--- src/rtl/rd_unpacker_pkg.sv ---
// Shared types and default widths for the FIFO read-side word unpacker.
package rd_unpacker_pkg;

   // Holding-register occupancy: IDLE = nothing held, ACTIVE = word held.
   typedef enum logic {
      IDLE   = 1'b0,
      ACTIVE = 1'b1
   } state_t;

   localparam int C_DEF_IN_WIDTH  = 32;
   localparam int C_DEF_OUT_WIDTH = 8;
   localparam int C_DEF_LSB_FIRST = 1;

endpackage : rd_unpacker_pkg

--- src/rtl/rd_unpacker.sv ---
// Pops words from a show-ahead FIFO and streams each one out as R equal
// slices with valid/ready handshaking. The pop for the next word is issued
// on the last slice's transfer so back-to-back words stream without a bubble.
module rd_unpacker
   import rd_unpacker_pkg::*;
#(
   parameter int C_IN_WIDTH  = C_DEF_IN_WIDTH,
   parameter int C_OUT_WIDTH = C_DEF_OUT_WIDTH,
   parameter int C_LSB_FIRST = C_DEF_LSB_FIRST
) (
   input  logic                   i_clk,
   input  logic                   i_rst_n,
   input  logic                   i_fifo_empty,
   input  logic [C_IN_WIDTH-1:0]  i_fifo_data,
   output logic                   o_fifo_ren,
   output logic                   o_valid,
   output logic [C_OUT_WIDTH-1:0] o_data,
   output logic                   o_last,
   input  logic                   i_ready,
   output logic                   o_busy
);

   // Slices per word and slice-index width (at least one bit so R=1 still works).
   localparam int R     = C_IN_WIDTH / C_OUT_WIDTH;
   localparam int IDX_W = (R > 1) ? $clog2(R) : 1;

   // Reject width combinations that do not split into a power-of-two slice count.
   generate
      if ((C_OUT_WIDTH < 1) || (R < 1) || ((C_IN_WIDTH % C_OUT_WIDTH) != 0) ||
          ((R & (R - 1)) != 0)) begin : g_bad_ratio
         $error("rd_unpacker: C_IN_WIDTH/C_OUT_WIDTH must be an integer power of two");
      end
   endgenerate

   state_t                  r_state;
   logic [IDX_W-1:0]        r_idx;
   logic [C_IN_WIDTH-1:0]   r_hold;

   logic                    w_active;
   logic                    w_last_idx;
   logic                    w_transfer;
   logic                    w_load;
   logic [IDX_W-1:0]        w_sel;

   assign w_active   = (r_state == ACTIVE);
   assign w_last_idx = (r_idx == IDX_W'(R - 1));
   assign w_transfer = w_active & i_ready;

   // Pop when empty-handed, or when the final slice leaves this cycle. Gated by
   // reset so nothing is popped while the block is being held in reset.
   assign w_load = i_rst_n & ~i_fifo_empty & (~w_active | (w_transfer & w_last_idx));

   assign o_fifo_ren = w_load;
   assign o_valid    = w_active;
   assign o_busy     = w_active;
   assign o_last     = w_active & w_last_idx;

   // Slice order: index counts up; MSB-first mode mirrors it.
   assign w_sel = (C_LSB_FIRST != 0) ? r_idx : (IDX_W'(R - 1) - r_idx);

   // Inline slice multiplexer over the holding register.
   always_comb begin
      o_data = '0;
      for (int k = 0; k < R; k++) begin
         if (w_sel == IDX_W'(k)) begin
            o_data = r_hold[k*C_OUT_WIDTH +: C_OUT_WIDTH];
         end
      end
   end

   // Occupancy FSM, slice index and holding register: load wins over drain.
   always_ff @(posedge i_clk or negedge i_rst_n) begin
      if (!i_rst_n) begin
         r_state <= IDLE;
         r_idx   <= '0;
         r_hold  <= '0;
      end else if (w_load) begin
         r_state <= ACTIVE;
         r_idx   <= '0;
         r_hold  <= i_fifo_data;
      end else if (w_transfer) begin
         if (w_last_idx) begin
            r_state <= IDLE;
            r_idx   <= '0;
         end else begin
            r_idx   <= r_idx + 1'b1;
         end
      end
   end

endmodule : rd_unpacker

--- config.mk ---
export PLATFORM = asap7
export DESIGN_NAME = rd_unpacker
export DESIGN_NICKNAME = d
export VERILOG_FILES = /design/src/rtl/rd_unpacker_pkg.sv /design/src/rtl/rd_unpacker.sv
export SDC_FILE = /design/constraint.sdc
export NUM_CORES = 1
export LEC_CHECK = 0
export ABC_CLOCK_PERIOD_IN_PS = 302
export BUFFER_PORTS_ARGS = -buffer_cell BUFx4_ASAP7_75t_R
export CORE_MARGIN = 1
export CORE_UTILIZATION = 51
export CORNER = WC
export CTS_BUF_LIST = BUFx2_ASAP7_75t_R BUFx4_ASAP7_75t_R BUFx8_ASAP7_75t_R
export CTS_CLUSTER_SIZE = 40
export DETAILED_ROUTE_END_ITERATION = 7
export GPL_TIMING_DRIVEN = 1
export PLACE_DENSITY = 0.79
export SLEW_MARGIN = 30
export SYNTH_ARGS = -nofsm -noshare
export SYNTH_HDL_FRONTEND = slang
export SYNTH_SLANG_ARGS = --single-unit
--- constraint.sdc ---
# times in ps, capacitances in fF
create_clock -name i_clk -period 302 [get_ports i_clk]
set_input_delay 30.2 -clock i_clk [delete_from_list [all_inputs] [get_ports i_clk]]
set_output_delay 30.2 -clock i_clk [all_outputs]
set_load 10 [all_outputs]
--- asap7_excerpts/config.mk ---
# Excerpt of asap7/config.mk
# The design's config.mk overrides what is set with ?=.
export DONT_USE_CELLS          = *x1p*_ASAP7* *xp*_ASAP7*
export DONT_USE_CELLS          += SDF* ICG*
export MIN_ROUTING_LAYER       ?= M2
export MIN_CLK_ROUTING_LAYER   ?= M4
export MAX_ROUTING_LAYER       ?= M7
--- asap7_excerpts/tech.lef ---
# Excerpt of asap7/lef/asap7_tech_1x_201209.lef
LAYER M1
  TYPE ROUTING ;
  DIRECTION VERTICAL ;
  PITCH 0.036 ;
  WIDTH 0.018 ;
END M1
LAYER M2
  TYPE ROUTING ;
  DIRECTION HORIZONTAL ;
  WIDTH 0.018 ;
  PITCH 0.045 0.036 ;
END M2
LAYER M3
  TYPE ROUTING ;
  DIRECTION VERTICAL ;
  PITCH 0.036 ;
  WIDTH 0.018 ;
END M3
LAYER M4
  TYPE ROUTING ;
  DIRECTION HORIZONTAL ;
  PITCH 0.048 ;
  WIDTH 0.024 ;
END M4
LAYER M5
  TYPE ROUTING ;
  DIRECTION VERTICAL ;
  PITCH 0.048 ;
  WIDTH 0.024 ;
END M5
LAYER M6
  TYPE ROUTING ;
  DIRECTION HORIZONTAL ;
  PITCH 0.064 ;
  WIDTH 0.032 ;
END M6
LAYER M7
  TYPE ROUTING ;
  DIRECTION VERTICAL ;
  PITCH 0.064 ;
  WIDTH 0.032 ;
  TYPE ROUTING ;
  DIRECTION VERTICAL ;
END M7
# Excerpt of asap7/lef/asap7sc7p5t_28_R_1x_220121a.lef
SITE asap7sc7p5t
  CLASS CORE ;
  SIZE 0.054 BY 0.270 ;
END asap7sc7p5t
--- asap7_excerpts/setRC.tcl ---
# Excerpt of asap7/setRC.tcl
# Resistance in kohm and capacitance in fF, per um of wire. Final timing uses extracted values instead.
set_layer_rc -layer M2 -resistance 4.62311E-02 -capacitance 1.84542E-01
set_layer_rc -layer M3 -resistance 3.63251E-02 -capacitance 1.53955E-01
set_layer_rc -layer M4 -resistance 2.03083E-02 -capacitance 1.89434E-01
set_layer_rc -layer M5 -resistance 1.93005E-02 -capacitance 1.71593E-01
set_layer_rc -layer M6 -resistance 1.18619E-02 -capacitance 1.76146E-01
set_layer_rc -layer M7 -resistance 1.25311E-02 -capacitance 1.47030E-01
set_wire_rc -signal -resistance 3.23151E-02 -capacitance 1.73323E-01
set_wire_rc -clock -resistance 5.13971E-02 -capacitance 1.44549E-01
--- asap7_excerpts/cells.lib ---
/* An excerpt, not the whole library; the values are those that the flow read. Cells: for some kinds
   of gate, the type with the most total area after synthesis of run 1. It also covers part of the
   worst setup path after synthesis of run 1. Some of that path's arcs have their delay table, in
   full. Units and nominal conditions, the same in each file, are given once. Everything else is
   left out. */
/* asap7/lib/NLDM/asap7sc7p5t_AO_RVT_SS_nldm_211120.lib.gz */
library (asap7sc7p5t_AO_RVT_SS_nldm_211120) {
  delay_model : table_lookup;
  capacitive_load_unit (1,ff);
  leakage_power_unit : "1pW";
  time_unit : "1ps";
  voltage_unit : "1V";
  nom_temperature : 100;
  nom_voltage : 0.63;
  operating_conditions (PVT_0P63V_100C) {
    process : 1;
    temperature : 100;
    voltage : 0.63;
  }
  cell (AO22x2_ASAP7_75t_R) {
    area : 0.1458;
    leakage_power () {
      value : 2634.74;
    }
    pin (Y) {
      direction : output;
      function : "(A1 * A2) + (B1 * B2)";
    }
    pin (A1) {
      direction : input;
      capacitance : 0.470834;
    }
    pin (A2) {
      direction : input;
      capacitance : 0.516788;
    }
    pin (B1) {
      direction : input;
      capacitance : 0.504317;
    }
    pin (B2) {
      direction : input;
      capacitance : 0.543511;
    }
  }
}
/* asap7/lib/NLDM/asap7sc7p5t_OA_RVT_SS_nldm_211120.lib.gz */
library (asap7sc7p5t_OA_RVT_SS_nldm_211120) {
  lu_table_template (delay_template_7x7_x1) {
    variable_1 : input_net_transition;
    variable_2 : total_output_net_capacitance;
  }
  cell (OA21x2_ASAP7_75t_R) {
    area : 0.10206;
    pin (Y) {
      direction : output;
      function : "(A1 * B) + (A2 * B)";
      timing () {
        related_pin : "A2";
        timing_sense : positive_unate;
        timing_type : combinational;
        cell_rise (delay_template_7x7_x1) {
          index_1 ("5, 10, 20, 40, 80, 160, 320");
          index_2 ("1.44, 2.88, 5.76, 11.52, 23.04, 46.08, 92.16");
          values ( \
            "29.5848, 35.3592, 45.4641, 64.3641, 101.466, 175.329, 322.85", \
            "31.1378, 36.9426, 47.0642, 66.0335, 103.02, 176.994, 324.393", \
            "34.4244, 40.1702, 50.2731, 69.1992, 106.305, 180.182, 327.698", \
            "40.7443, 46.4653, 56.5357, 75.4078, 112.544, 186.43, 333.962", \
            "50.5105, 56.3339, 66.6191, 85.5884, 122.577, 196.467, 344.012", \
            "64.0367, 69.9439, 80.5234, 99.415, 136.62, 210.302, 357.714", \
            "82.2653, 89.0499, 99.8085, 118.842, 156.047, 230.186, 377.94" \
          );
        }
      }
    }
    pin (A1) {
      direction : input;
      capacitance : 0.513005;
    }
    pin (A2) {
      direction : input;
      capacitance : 0.542924;
    }
    pin (B) {
      direction : input;
      capacitance : 0.531608;
    }
  }
}
/* asap7/lib/NLDM/asap7sc7p5t_SEQ_RVT_SS_nldm_220123.lib */
library (asap7sc7p5t_SEQ_RVT_SS_nldm_220123) {
  lu_table_template (delay_template_7x7) {
    variable_1 : input_net_transition;
    variable_2 : total_output_net_capacitance;
  }
  cell (DFFASRHQNx1_ASAP7_75t_R) {
    area : 0.37908;
    leakage_power () {
      value : 4004.39;
    }
    pin (QN) {
      direction : output;
      function : "IQN";
      timing () {
        related_pin : "CLK";
        timing_sense : non_unate;
        timing_type : rising_edge;
        cell_rise (delay_template_7x7) {
          index_1 ("5, 10, 20, 40, 80, 160, 320");
          index_2 ("0.72, 1.44, 2.88, 5.76, 11.52, 23.04, 46.08");
          values ( \
            "75.4111, 83.5419, 97.0244, 119.339, 158.132, 232.379, 380.235", \
            "77.2531, 85.3986, 98.8772, 121.191, 159.987, 234.236, 382.081", \
            "80.9714, 89.1247, 102.605, 124.919, 163.711, 237.961, 385.814", \
            "87.9139, 96.0466, 109.524, 131.846, 170.7, 245.036, 392.446", \
            "98.813, 106.946, 120.426, 142.748, 181.592, 255.913, 403.476", \
            "114.235, 122.371, 135.837, 158.144, 196.988, 271.286, 418.959", \
            "135.732, 143.872, 157.338, 179.663, 218.5, 292.651, 440.443" \
          );
        }
      }
    }
    pin (CLK) {
      direction : input;
      capacitance : 0.433982;
    }
    pin (D) {
      direction : input;
      capacitance : 0.527811;
    }
    pin (RESETN) {
      direction : input;
      capacitance : 0.704025;
    }
    pin (SETN) {
      direction : input;
      capacitance : 1.02641;
    }
    ff (IQN,IQNN) {
      clear : "!SETN";
      clocked_on : "CLK";
      next_state : "!D";
      preset : "!RESETN";
    }
  }
}
/* asap7/lib/NLDM/asap7sc7p5t_SIMPLE_RVT_SS_nldm_211120.lib.gz */
library (asap7sc7p5t_SIMPLE_RVT_SS_nldm_211120) {
  lu_table_template (delay_template_7x7_x1) {
    variable_1 : input_net_transition;
    variable_2 : total_output_net_capacitance;
  }
  cell (NOR2x1_ASAP7_75t_R) {
    area : 0.08748;
    leakage_power () {
      value : 1352.53;
    }
    pin (Y) {
      direction : output;
      function : "(!A * !B)";
    }
    pin (A) {
      direction : input;
      capacitance : 0.940205;
    }
    pin (B) {
      direction : input;
      capacitance : 0.955654;
    }
  }
  cell (NOR2x2_ASAP7_75t_R) {
    area : 0.1458;
    pin (Y) {
      direction : output;
      function : "(!A * !B)";
      timing () {
        related_pin : "A";
        timing_sense : negative_unate;
        timing_type : combinational;
        cell_rise (delay_template_7x7_x1) {
          index_1 ("5, 10, 20, 40, 80, 160, 320");
          index_2 ("1.44, 2.88, 5.76, 11.52, 23.04, 46.08, 92.16");
          values ( \
            "13.8125, 18.4854, 27.7118, 46.0652, 82.7223, 156.005, 302.514", \
            "15.4182, 20.1236, 29.3845, 47.7705, 84.4454, 157.737, 304.25", \
            "18.1916, 22.9273, 32.2233, 50.6176, 87.362, 160.612, 307.13", \
            "21.93, 27.5243, 37.4009, 55.7783, 92.4394, 165.945, 312.416", \
            "26.4577, 33.5723, 45.5612, 66.0357, 102.86, 176.222, 322.419", \
            "30.943, 40.4362, 55.9576, 81.1861, 122.579, 196.079, 342.571", \
            "34.2007, 47.1207, 68.312, 101.041, 152.147, 235.836, 381.872" \
          );
        }
      }
    }
    pin (A) {
      direction : input;
      capacitance : 1.81013;
    }
    pin (B) {
      direction : input;
      capacitance : 1.92722;
    }
  }
}
Word level (Yosys, flattened, before mapping)
Index checks and enable logic that the tools add are counted.
- bits of input ports: 36
- logic and storage cells: 29
- memories: 0
- bits in read-only memories: 0
- output and inout port bits: 12
- flip-flop bits (word level): 35
- RAM bits: 0
- latch bits: 0
- shift operators: 0
- $add $sub $neg: 1
- bitwise logic cells: 8
- eq/ne operators: 3
- multiply operators: 0
- muxes and demuxes: 10
- divide/modulo/power cells: 0
- reductions and logical operators: 4
- $lt $le $gt $ge: 0
- operator list (operator ; count):
    8-bit two-way mux ; 4
    2-bit two-way mux ; 3
    1-bit bitwise AND ; 5
    2-bit == test, second input constant ; 2
    2-bit nonzero test ; 2
    1-bit two-way mux ; 3
    2-bit by 1-bit adder with 2-bit output, second input constant ; 1
    2-bit by 1-bit == test with 1-bit output, second input constant ; 1
    2-bit zero test ; 1
    1-bit inverter ; 2
    2-bit AND reduction ; 1
    1-bit bitwise OR ; 1

Logic depth before layout (Yosys ltp)
Gate-level depths: netlist of run 1.
- word-level depth: 6
- gate-level depth with buffers: 6
- gate-level depth less buffers: 4

Worst setup path before layout of run 1
OpenSTA, ideal clock, no wires.
- path kind: flip-flop to flip-flop
- from: register r_state, in the netlist o_busy
- to: register r_hold[0]
- required time: 267.9 ps
- cell stages (with the launch flop): 6
- slack: -87.2 ps
- period minus slack after synthesis: 389.2 ps
- path buffers: 1
- data arrival time: 355.2 ps
- library setup time: 34.1 ps
- cell sequence: DFFASRHQNx1 INVx4 OA31x2 NOR2x2 BUFx6f OA21x2
- word-level cells in the longest chain between the ends: 4
- elaborated cells between the ends (all ways): 5
- classes of those cells: 5 x bitwise
- RTL lines (item ; RTL line ; RTL):
    from (decl) ; rd_unpacker.sv:35 ; state_t r_state;
    from (signal assigned) ; rd_unpacker.sv:74 ; r_state <= IDLE;
    from (signal assigned) ; rd_unpacker.sv:78 ; r_state <= ACTIVE;
    from (signal assigned) ; rd_unpacker.sv:83 ; r_state <= IDLE;
    1-bit bitwise AND ; rd_unpacker.sv:47 ; assign w_transfer = w_active & i_ready;
    1-bit bitwise AND ; rd_unpacker.sv:51 ; assign w_load = i_rst_n & ~i_fifo_empty & (~w_active | (w_transfer & w_last_idx));
    1-bit bitwise OR (*) ; rd_unpacker.sv:51 ;
    1-bit bitwise AND (*) ; rd_unpacker.sv:51 ;
    net o_fifo_ren ; rd_unpacker.sv:15 ; output logic o_fifo_ren,
    to (signal assigned) ; rd_unpacker.sv:80 ; r_hold <= i_fifo_data;
    to (decl) ; rd_unpacker.sv:37 ; logic [C_IN_WIDTH-1:0] r_hold;
The timed path passes the listed nets; every way through them passes the cells marked *.
A chain may end at the register's enable or synchronous reset.

Final worst setup path of run 1
- from: register r_idx[0]
- to: output port o_data[0]
- word-level cells in the longest chain between the ends: 5
- elaborated cells between the ends (all ways): 8
- classes of those cells: 3 x eq/ne; 4 x mux; 1 x reduce/logical
- RTL lines (item ; RTL line ; RTL):
    from (decl) ; rd_unpacker.sv:36 ; logic [IDX_W-1:0] r_idx;
    from (signal assigned) ; rd_unpacker.sv:86 ; r_idx <= r_idx + 1'b1;
    2-bit zero test ; rd_unpacker.sv:65 ; if (w_sel == IDX_W'(k)) begin
    8-bit two-way mux (3 in a row) ; rd_unpacker.sv:65 ;
    8-bit two-way mux (*) ; rd_unpacker.sv:65 ;
    to (decl) ; rd_unpacker.sv:17 ; output logic [C_OUT_WIDTH-1:0] o_data,
Mark *: on every way between the ends. The rest lies on a longest branch, timed or not.

Use of the excerpt's cells after synthesis of run 1
- cells by type (cell type ; count ; total area (µm²)):
    DFFASRHQNx1 ; 35 ; 13.268
    NOR2x1 ; 24 ; 2.100
    AO22x2 ; 13 ; 1.895
    OA21x2 ; 17 ; 1.735
    NOR2x2 ; 1 ; 0.146
    types not in the excerpt (20) ; 100 ; 8.675
    all cells ; 190 ; 27.819

Cell delays on the worst setup path before layout of run 1
OpenSTA, ideal clock, no wires.
- path kind: flip-flop to flip-flop
- launch clock arrival: 0.0 ps
- arc by arc (cell type ; arc ; edge in and out ; input transition (ps) ; fanout ; load capacitance (fF) ; cell delay (ps)):
    DFFASRHQNx1 ; CLK -> QN ; rise -> rise ; 0.0 ; 6 ; 5.45 ; 115.1
    INVx4 ; A -> Y ; rise -> fall ; 96.6 ; 4 ; 11.99 ; 47.5
    OA31x2 ; B1 -> Y ; fall -> fall ; 51.9 ; 9 ; 5.97 ; 73.9
    NOR2x2 ; A -> Y ; fall -> rise ; 42.5 ; 6 ; 4.49 ; 33.5
    BUFx6f ; A -> Y ; rise -> rise ; 43.4 ; 10 ; 14.89 ; 47.7
    OA21x2 ; A2 -> Y ; rise -> rise ; 41.7 ; 1 ; 0.53 ; 37.5
- data arrival time: 355.2 ps
- required time: 267.9 ps
- slack: -87.2 ps

==> results of run 1 <==
==> cell families (layout without fill, tap and decap cells) <==
group                  Yosys count  after routing  share of synthesized area [%]
buffers and inverters           35            130                          8.281
XOR/XNOR                         1              1                         0.5765
AND/OR/NAND/NOR                 57             57                          18.40
AO/OA/AOI/OAI                   61             61                          24.90
flip-flops                      35             35                          47.69
other                            1             35                         0.1572
==> layout make-up <==
type | instances | share of cell area, %
Clock buffer | 8 | 1.872
Inverter | 21 | 2.393
Multi-Input combinational cell | 119 | 29.40
Sequential cell | 35 | 31.55
Tap cell | 54 | 3.745
Tie cell | 35 | 3.641
Timing Repair Buffer | 101 | 27.39
==> cells in the final DEF (no fill, tap or decap) <==
cell type	synthesis	final
AO22x2	13	16
NOR2x2	1	1
NAND2x2	1	1
BUFx3	6	4
AO21x2	0	8
BUFx6f	3	26
AO21x1	16	8
INVx2	1	1
OR3x1	18	18
OR2x2	2	2
BUFx2	5	35
DFFASRHQNx1	35	35
INVx4	1	1
BUFx4	0	35
INVx1	19	18
BUFx8	0	2
OAI21x1	3	3
AND3x1	1	1
OA211x2	8	8
AND2x2	1	1
INVx3	0	1
OA31x2	1	1
TIEHIx1	1	35
OA21x2	17	17
BUFx4f	0	1
BUFx12f	0	6
XNOR2x2	1	1
OR4x1	1	1
NOR2x1	24	24
NAND2x1	8	8
==> synth_stat cells, drive strengths merged <==
library cell	instances
OA21	17
TIEHI	1
INV	21
AND3	1
OR4	1
OA31	1
OAI21	3
BUF	14
OR2	2
DFFASRHQN	35
NAND2	9
AND2	1
AO22	16
XNOR2	1
NOR2	25
OR3	18
OA211	8
AO21	16
==> per-layer routing <==
layer  share of wire [%]  wire [um]  GRT usage (%)  vias up
M1                     -          -              -      861
M2                    37        232          21.07     1186
M3                    49        308          19.04      164
M4                    10         63          2.748       32
M5                   4.3         27          3.262        0
M6                     0          0              0        0
M7                     0          0              0        -
==> sequential cells by signal, indices dropped and copies added (netlist names) <==
signal  cells
o_busy      1
r_idx       2
r_hold     32
==> stage by stage <==
stage	utilization [%]	std cells
after floorplan	-	224
after global placement	68.71	335
after detailed placement	68.71	335
after CTS	77.40	370
after global routing	78.54	373
final	78.54	373
==> worst max-delay path by stage <==
stage / startpoint / to / slack (ps) / cells past startpoint
6_report: r_idx[0] / o_data[0] / -125 / 6
4_1_cts: r_idx[0] / o_data[1] / -132 / 5
3_5_place_dp: r_idx[0] / r_hold[5] / -42 / 5
5_1_grt: r_idx[0] / o_data[0] / -137 / 6
2_1_floorplan: o_busy / r_hold[0] / -87 / 5
3_3_place_gp: r_idx[0] / r_hold[5] / -39 / 5
==> timing repair <==
item,CTS,global route
setup endpoints to repair,46,47
pin swaps,2,4
cloned,5,0
hold buffers,18,1
hold endpoints to repair,20,1
resized for setup,59,14
setup buffers,4,4
==> worst max-delay path: stages (launching register included) <==
cell and delay (ps):
DFFASRHQNx1 99, BUFx3 39, BUFx6f 33, NAND2x1 16
OA211x2 54, AO21x2 42, BUFx6f 35
==> power groups by stage <==
stage	clock (mW)	sequential (mW)	combinational, mW
after floorplan	0	0.223	0.369
after global placement	0	0.224	0.456
after detailed placement	0	0.225	0.459
after CTS	0.0670	0.222	0.536
after global routing	0.0701	0.224	0.572
final	0.0668	0.221	0.554
==> results_dict.tcl, run 1 <==
set metrics [dict create \
    clock_path_buffers 2 \
    synthToLayoutAreaGrowth_pct 51.15 \
    violations "setup timing" \
    seqCellArea_um2 13.27 \
    combPwrFrac_pct 65.8 \
    dieWidth_um 9.385 \
    r2r_slack_ps -60 \
    final_cell_area_um2 42.05 \
    rows 27 \
    whs_ps 13.16 \
    pwr-share-seq_pct 26.2 \
    drv_slew 0 \
    period_minus_slack_ps 426.9 \
    finalHoldViolCount 0 \
    swShare_pct 39.93 \
    maxCapViolations 0 \
    grt_pass1_wl_um 1040 \
    synth-seq-cells 35 \
    port_buffers 47 \
    cts_tree "done" \
    end_kind "primary output" \
    drive_gt1_share_pct 52.66 \
    track_usage_pct 9.443 \
    gp_congestion 0.5271 \
    whs_path_depth 3 \
    syn_avg_cell_area_um2 0.1464 \
    path_clk_slew_ps 49 \
    clock-root-buffer "BUFx2" \
    rsz0062_at_grt "true" \
    ys_seq_area_share_pct 47.69 \
    max_freq_mhz 2342 \
    min_from "i_fifo_data[9]" \
    first_global_vias 2145 \
    relSlewSlack_pct 35.01 \
    finalCritPeriodShare_pct 141.4 \
    grt_max_degree 32 \
    coreArea_um2 53.54 \
    status "finished with violations" \
    preCtsSetupSlack_ps -41.54 \
    synth_cell_types 25 \
    n_fill_cell 260 \
    syn_inst 190 \
    vias_per_cell 6.013 \
    post_drt_wl_per_cell_um 1.694 \
    synth_top_area_share_pct 47.69 \
    yosysTopAreaCell "DFFASRHQNx1" \
    arrival_ps 397 \
    wl_um 632 \
    clkPwrFrac_pct 7.9 \
    worst_slew_pin_slew_ps 208.0 \
    finalPower_mw 0.8414 \
    powerDensity_nw_per_um2 20010 \
    finalSetupViolations 46 \
    overflow 0 \
    insertion_delay_ps 76 \
    cellLeakagePower_nw 495.2 \
    p_int_mw 0.5050 \
    hold_end "r_hold[9]" \
    netlist_area_um2 27.82 \
    r2r_start "r_idx[1]" \
    yosysWarnings 1 \
    nNetsFinal 354 \
    cp.required_ps 272 \
    cts-htree-levels 2 \
    die-area_um2 88.08 \
    clock-sinks 35 \
    peakVddDrop_v 0.004562 \
    clock_skew_ps 6.548 \
    drtPass1Iterations 4 \
    rr_endpoint "r_hold[22]" \
    final_antenna_net_count 0 \
    tns_ps -2981 \
    start_util_pct 51.96 \
    reg2reg_depth 6 \
    drc_errors 0 \
    dpl.hpwl_um 433.6 \
    netlist_top_cells_area "DFFASRHQNx1 48%, NOR2x1 7.5%, AO22x2 6.8%" \
    setup_slack_ps -124.9 \
    hold_class "input port to flop" \
    critPathLaunchType "flop" \
    antenna_cells 0 \
    multi_input_comb_area_um2 12.36 \
    ios 48 \
    num_vias 2243 \
    placed_area_um2 36.79 \
    cp_max_fo 7 \
    numCtsBuffers 5 \
    crit_type "flop to primary output" \
    drt-initial-drc-count 32 \
    die_y_um 9.385 \
    power_switching_mw 0.3360 \
]
Note: power is estimated with default switching activity, not from simulation.
==> run 2, diff against run 1 <==
--- a/config.mk
+++ b/config.mk
@@ -14,7 +14,7 @@
 export CTS_CLUSTER_SIZE = 40
 export DETAILED_ROUTE_END_ITERATION = 7
 export GPL_TIMING_DRIVEN = 1
-export PLACE_DENSITY = 0.79
+export PLACE_DENSITY_LB_ADDON = 0.08
 export SLEW_MARGIN = 30
 export SYNTH_ARGS = -nofsm -noshare
 export SYNTH_HDL_FRONTEND = slang
==> run 2 against run 1 <==
The flow still finishes with violations (setup timing). Design area up 1.9%. Clock skew is 3.3 ps higher. Sequential share of layout area down 0.60 points. First-iteration DRC count fell by 41%. Total power up 2.4%. Die area stayed put. Critical endpoint is now o_data[4]. Largest cell class unchanged.
==> results_dict.tcl, run 2 (synthesis gave the netlist of run 1 again) <==
set metrics [dict create \
    finalSetupViolations 47 \
    clkPwrFrac_pct 6.3 \
    grt_max_degree 23 \
    cp_max_fo 6 \
    swShare_pct 40.48 \
    rsz0062_at_grt "true" \
    finalCritPeriodShare_pct 138.8 \
    maxCapViolations 0 \
    crit_type "flop to primary output" \
    final_common_cell "BUFx2" \
    clock_skew_ps 9.866 \
    clock_path_buffers 2 \
    num_vias 2338 \
    relSlewSlack_pct 53.22 \
    cts_tree "done" \
    worst_slew_pin_slew_ps 149.7 \
    grt_pass1_wl_um 1060 \
    vias_per_cell 6.153 \
    insertion_delay_ps 79 \
    max_freq_mhz 2385 \
    finalPower_mw 0.8618 \
    cellLeakagePower_nw 501.9 \
    power_switching_mw 0.3488 \
    use_m4_pct 2.934 \
    wl_m4_um 63 \
    overflow 0 \
    hold_class "input port to flop" \
    grt.busiest_layer "M3" \
    gr-usage-m2_pct 20.05 \
    tns_ps -3796 \
    coreArea_um2 53.54 \
    n_fill_cell 256 \
    period_minus_slack_ps 419.2 \
    cp.required_ps 272 \
    end_kind "primary output" \
    gp_congestion 0.5211 \
    nNetsFinal 361 \
    drv_slew 0 \
    critPathLaunchType "flop" \
    wl_m3_um 352 \
    drive_gt1_share_pct 54.60 \
    dpl.hpwl_um 448.2 \
    first_global_vias 2234 \
    die-area_um2 88.08 \
    antenna_cells 0 \
    synthToLayoutAreaGrowth_pct 54.09 \
    drc_errors 0 \
    path_clk_slew_ps 54 \
    fin_cells 380 \
    placed_cells 338 \
    clock-root-buffer "BUFx2" \
    drtPass1Iterations 4 \
    start_util_pct 51.96 \
    final_antenna_net_count 0 \
    post_drt_wl_per_cell_um 1.789 \
    arrival_ps 389 \
    peakVddDrop_v 0.005640 \
    violations "setup timing" \
    drt-m2-wl_um 240 \
    dieWidth_um 9.385 \
    largest_reg_flops 32 \
    finalHoldViolCount 0 \
    pwr-share-seq_pct 26.1 \
    status "finished with violations" \
    largest_register "r_hold" \
    grt_util_m3_pct 21.01 \
    wl_um 680 \
    track_usage_pct 9.659 \
    r2r_start "r_idx[1]" \
    port_buffers 47 \
    cts-htree-levels 2 \
    rows 27 \
    crit_path_start "r_idx[0]" \
    ios 48 \
    combPwrFrac_pct 67.6 \
    setup_slack_ps -117.2 \
    clock-sinks 35 \
    final_core_util_pct 80.07 \
    layout.cells.most_common_list "39 x BUFx2, 35 x BUFx4, 35 x DFFASRHQNx1, 35 x TIEHIx1, 24 x NOR2x1" \
    powerDensity_nw_per_um2 20100 \
    p_int_mw 0.5124 \
    die_y_um 9.385 \
    numCtsBuffers 5 \
    drt-initial-drc-count 19 \
    min_from "i_fifo_data[11]" \
]
[run 2: cell types whose count changed in the layout (fill, tap and decap cells not counted), sizes merged]
| cell | before | now |
|---|---|---|
| BUF | 109 | 114 |
| INV | 21 | 23 |
[run 2: layout make-up]
class | count | area (um^2) | area share (%)
sequential | 35 | 13.27 | 30.95
timing repair buffer | 107 | 12.32 | 28.74
timing repair inverter | 1 | 0.05832 | 0.1361
tap | 54 | 1.575 | 3.673
multi-input combinational | 119 | 12.52 | 29.22
inverter | 21 | 1.021 | 2.381
clock inverter | 1 | 0.05832 | 0.1361
clock buffer | 7 | 0.5103 | 1.190
tie | 35 | 1.531 | 3.571
[run 2: final timing paths]
check / to / slack [ps] / cells after the start
worst max-delay path: o_data[4] / -117 / 6
worst min-delay path: r_hold[11] / 9 / 3
worst max register to register: r_hold[9] / -91 / 6
worst min register to register: r_hold[7] / 104 / 2
max in group asynchronous: r_hold[20] / 161 / 5
min in group asynchronous: r_hold[28] / 17 / 4
[run 2: routing by layer]
| metal | part of all wire (%) | up-vias |
|---|---|---|
| M1 | - | 875 |
| M2 | 35 | 1262 |
| M3 | 52 | 171 |
| M4 | 9.3 | 30 |
| M5 | 3.5 | 0 |
| M6 | 0 | 0 |
| M7 | 0 | - |
[run 2: worst max-delay path: stages (launching register included)]
cell and delay, ps:
DFFASRHQNx1 94, BUFx6f 39, BUFx12f 32, NAND2x2 12
OA211x2 56, AO21x2 42, BUFx6f 35
[run 2: metrics by stage]
step | area, um^2 | setup slack (ps) | hold WS, ps
6_report | 42.87 | -117.2 | 9.351
3_3_place_gp | 36.92 | -43.86 | 63.12
3_5_place_dp | 36.92 | -48.07 | 63.70
2_1_floorplan | 29.89 | -86.77 | 1.952
5_1_grt | 42.87 | -125.6 | 6.225
4_1_cts | 42.24 | -115.5 | 9.170
[run 2: power groups by stage]
stage	registers [mW]	logic, mW	clock network [mW]
finish	0.225	0.583	0.0542
global route	0.228	0.599	0.0567
CTS	0.223	0.563	0.0537
detailed placement	0.226	0.458	0
global placement	0.225	0.456	0
floorplan	0.223	0.369	0
[run 2: timing repair]
item	in CTS	in global routing
setup buffers	7	1
cloned	7	1
endpoints found under the setup margin	46	47
resized for setup	67	10
hold endpoints to repair	17	0
hold buffers	18	0
pin swaps	13	15
==> run 3, diff against run 2 <==
--- a/config.mk
+++ b/config.mk
@@ -5,10 +5,10 @@
 export SDC_FILE = /design/constraint.sdc
 export NUM_CORES = 1
 export LEC_CHECK = 0
-export ABC_CLOCK_PERIOD_IN_PS = 302
+export ABC_CLOCK_PERIOD_IN_PS = 500
 export BUFFER_PORTS_ARGS = -buffer_cell BUFx4_ASAP7_75t_R
 export CORE_MARGIN = 1
-export CORE_UTILIZATION = 51
+export CORE_UTILIZATION = 54
 export CORNER = WC
 export CTS_BUF_LIST = BUFx2_ASAP7_75t_R BUFx4_ASAP7_75t_R BUFx8_ASAP7_75t_R
 export CTS_CLUSTER_SIZE = 40
==> constraint.sdc (replaced) <==
# times in ps, capacitances in fF
create_clock -name i_clk -period 500 [get_ports i_clk]
set_input_delay 50 -clock i_clk [delete_from_list [all_inputs] [get_ports i_clk]]
set_output_delay 50 -clock i_clk [all_outputs]
set_load 10 [all_outputs]
==> run 3 against run 2 <==
The run now ends clean. Critical path type unchanged. Sequential share of layout area increased by 5.5 points. Setup slack improved by 150 ps. Flip-flop and latch count unchanged. Critical endpoint is now o_fifo_ren. Utilization down 7.3 points. Cell count decreased by 12%. First-iteration DRC count grew to 3.1 times the previous value. Via count down 12%. Routed wire length decreased by 19%. Largest power group unchanged. Non-clock buffer count is 43 lower. Global-route usage shrank 1.3 points. Clock skew shrank 0.97 ps.
==> results_dict.tcl, run 3 (synthesis gave the netlist of run 1 again) <==
set metrics [dict create \
    status "finished clean" \
    final_antenna_net_count 0 \
    first_global_vias 1939 \
    drv_slew 0 \
    max_freq_mhz 2136 \
    insertion_delay_ps 77 \
    dpl.hpwl_um 410.1 \
    final_core_util_pct 72.73 \
    clock_path_buffers 2 \
    grt_pass1_wl_um 897 \
    post_drt_wl_per_cell_um 1.661 \
    maxCapViolations 0 \
    drc_errors 0 \
    end_kind "primary output" \
    drive_gt1_share_pct 41.99 \
    critPathLaunchType "flop" \
    cp.required_ps 450 \
    hold_class "input port to flop" \
    grt_max_degree 33 \
    crit_type "flop to primary output" \
    nNetsFinal 317 \
    dieWidth_um 9.177 \
    path_clk_slew_ps 49 \
    die-area_um2 84.22 \
    wl_m4_um 53 \
    finalCritPeriodShare_pct 93.63 \
    finalPower_mw 0.4314 \
    final_common_cell "BUFx4" \
    num_vias 2060 \
    cts-htree-levels 2 \
    antenna_cells 0 \
    drt-initial-drc-count 58 \
    coreArea_um2 50.04 \
    period_minus_slack_ps 468.2 \
    track_usage_pct 8.334 \
    finalHoldViolCount 0 \
    start_util_pct 55.59 \
    layout.cells.most_common_list "47 x BUFx4, 35 x DFFASRHQNx1, 35 x TIEHIx1" \
    cellLeakagePower_nw 343.5 \
    worst_slew_pin_slew_ps 158.6 \
    clock-root-buffer "BUFx2" \
    arrival_ps 418 \
    multi_input_comb_area_um2 12.20 \
    wl_m3_um 258 \
    top_layer_used "M5" \
    cp_max_fo 19 \
    largest_register "r_hold" \
    rows 26 \
    n_fill_cell 269 \
    peakVddDrop_v 0.002376 \
    port_buffers 47 \
    drtPass1Iterations 3 \
    drt-m2-wl_um 213 \
    tns_ps 0 \
    cts_tree "done" \
    ios 48 \
    clock-sinks 35 \
    wl_um 553 \
    placed_area_um2 34.92 \
    die_y_um 9.177 \
    largest_reg_flops 32 \
    rsz0062_at_grt "false" \
    clock_skew_ps 8.896 \
    numCtsBuffers 5 \
    vias_per_cell 6.186 \
    overflow 0 \
    relSlewSlack_pct 50.45 \
    powerDensity_nw_per_um2 11850 \
    gp_congestion 0.5614 \
    finalSetupViolations 0 \
    synthToLayoutAreaGrowth_pct 30.82 \
    seqCellArea_um2 13.27 \
    final_cell_area_um2 36.39 \
]
run 3: cell types whose count changed in the layout (fill, tap and decap cells not counted), moves of 3 or more:
cell and change:
BUFx12f -9, AO21x1 +8, BUFx4 +12, BUFx6f -22, AO21x2 -8, NAND2x1 +3, BUFx2 -21, BUFx3 -7
NAND2x2 -3
run 3: critical path, stage by stage, from the launching register on:
cell and delay (ps):
DFFASRHQNx1 124, INVx4 26, OA31x2 53, NOR2x2 55
BUFx4 81
run 3: where the power goes:
part           switching [mW]  internal (mW)  total [mW]
logic                   0.145          0.117       0.263
clock network          0.0201         0.0137      0.0338
registers              0.0205          0.114       0.135
total                   0.186          0.245       0.431
run 3: layout make-up:
type / count / area share [%]
well taps: 52 / 4.167
clock buffers: 6 / 1.482
multi-input cells: 119 / 33.53
inverters: 21 / 2.684
flip-flops and latches: 35 / 36.46
tie cells: 35 / 4.207
clock inverters: 1 / 0.1603
repair buffers: 64 / 17.31
run 3: worst paths after layout:
check / from / cells after the start / slack [ps] / to
max: o_busy / 4 / 32 / o_fifo_ren
min: i_fifo_data[12] / 2 / 7 / r_hold[12]
max reg2reg: o_busy / 5 / 102 / r_hold[4]
min reg2reg: r_hold[7] / 2 / 105 / r_hold[7]
max in group asynchronous: i_rst_n / 5 / 353 / r_hold[23]
min in group asynchronous: i_rst_n / 3 / 22 / r_hold[10]
run 3: repair_timing:
item	CTS	global route
setup endpoints to repair	7	9
setup buffers	2	3
pin swaps	0	0
gates resized for setup	0	0
hold buffers	2	0
endpoints found under the hold margin	3	0
run 3: stage by stage:
| step | setup WS [ps] | hold slack, ps | std cells |
|---|---|---|---|
| floorplan | 110.8 | 21.75 | 224 |
| finish | 31.84 | 7.020 | 333 |
| global placement | 82.73 | 55.18 | 317 |
| global route | 13.64 | 1.478 | 333 |
| detailed placement | 79.42 | 55.04 | 317 |
| CTS | 1.351 | 5.205 | 328 |
run 3: metal layers:
metal	global-route usage [%]	vias to the layer above
M3	15.23	121
M6	0	0
M1	-	786
M5	3.654	0
M2	19.32	1112
M4	2.778	41
M7	0	-
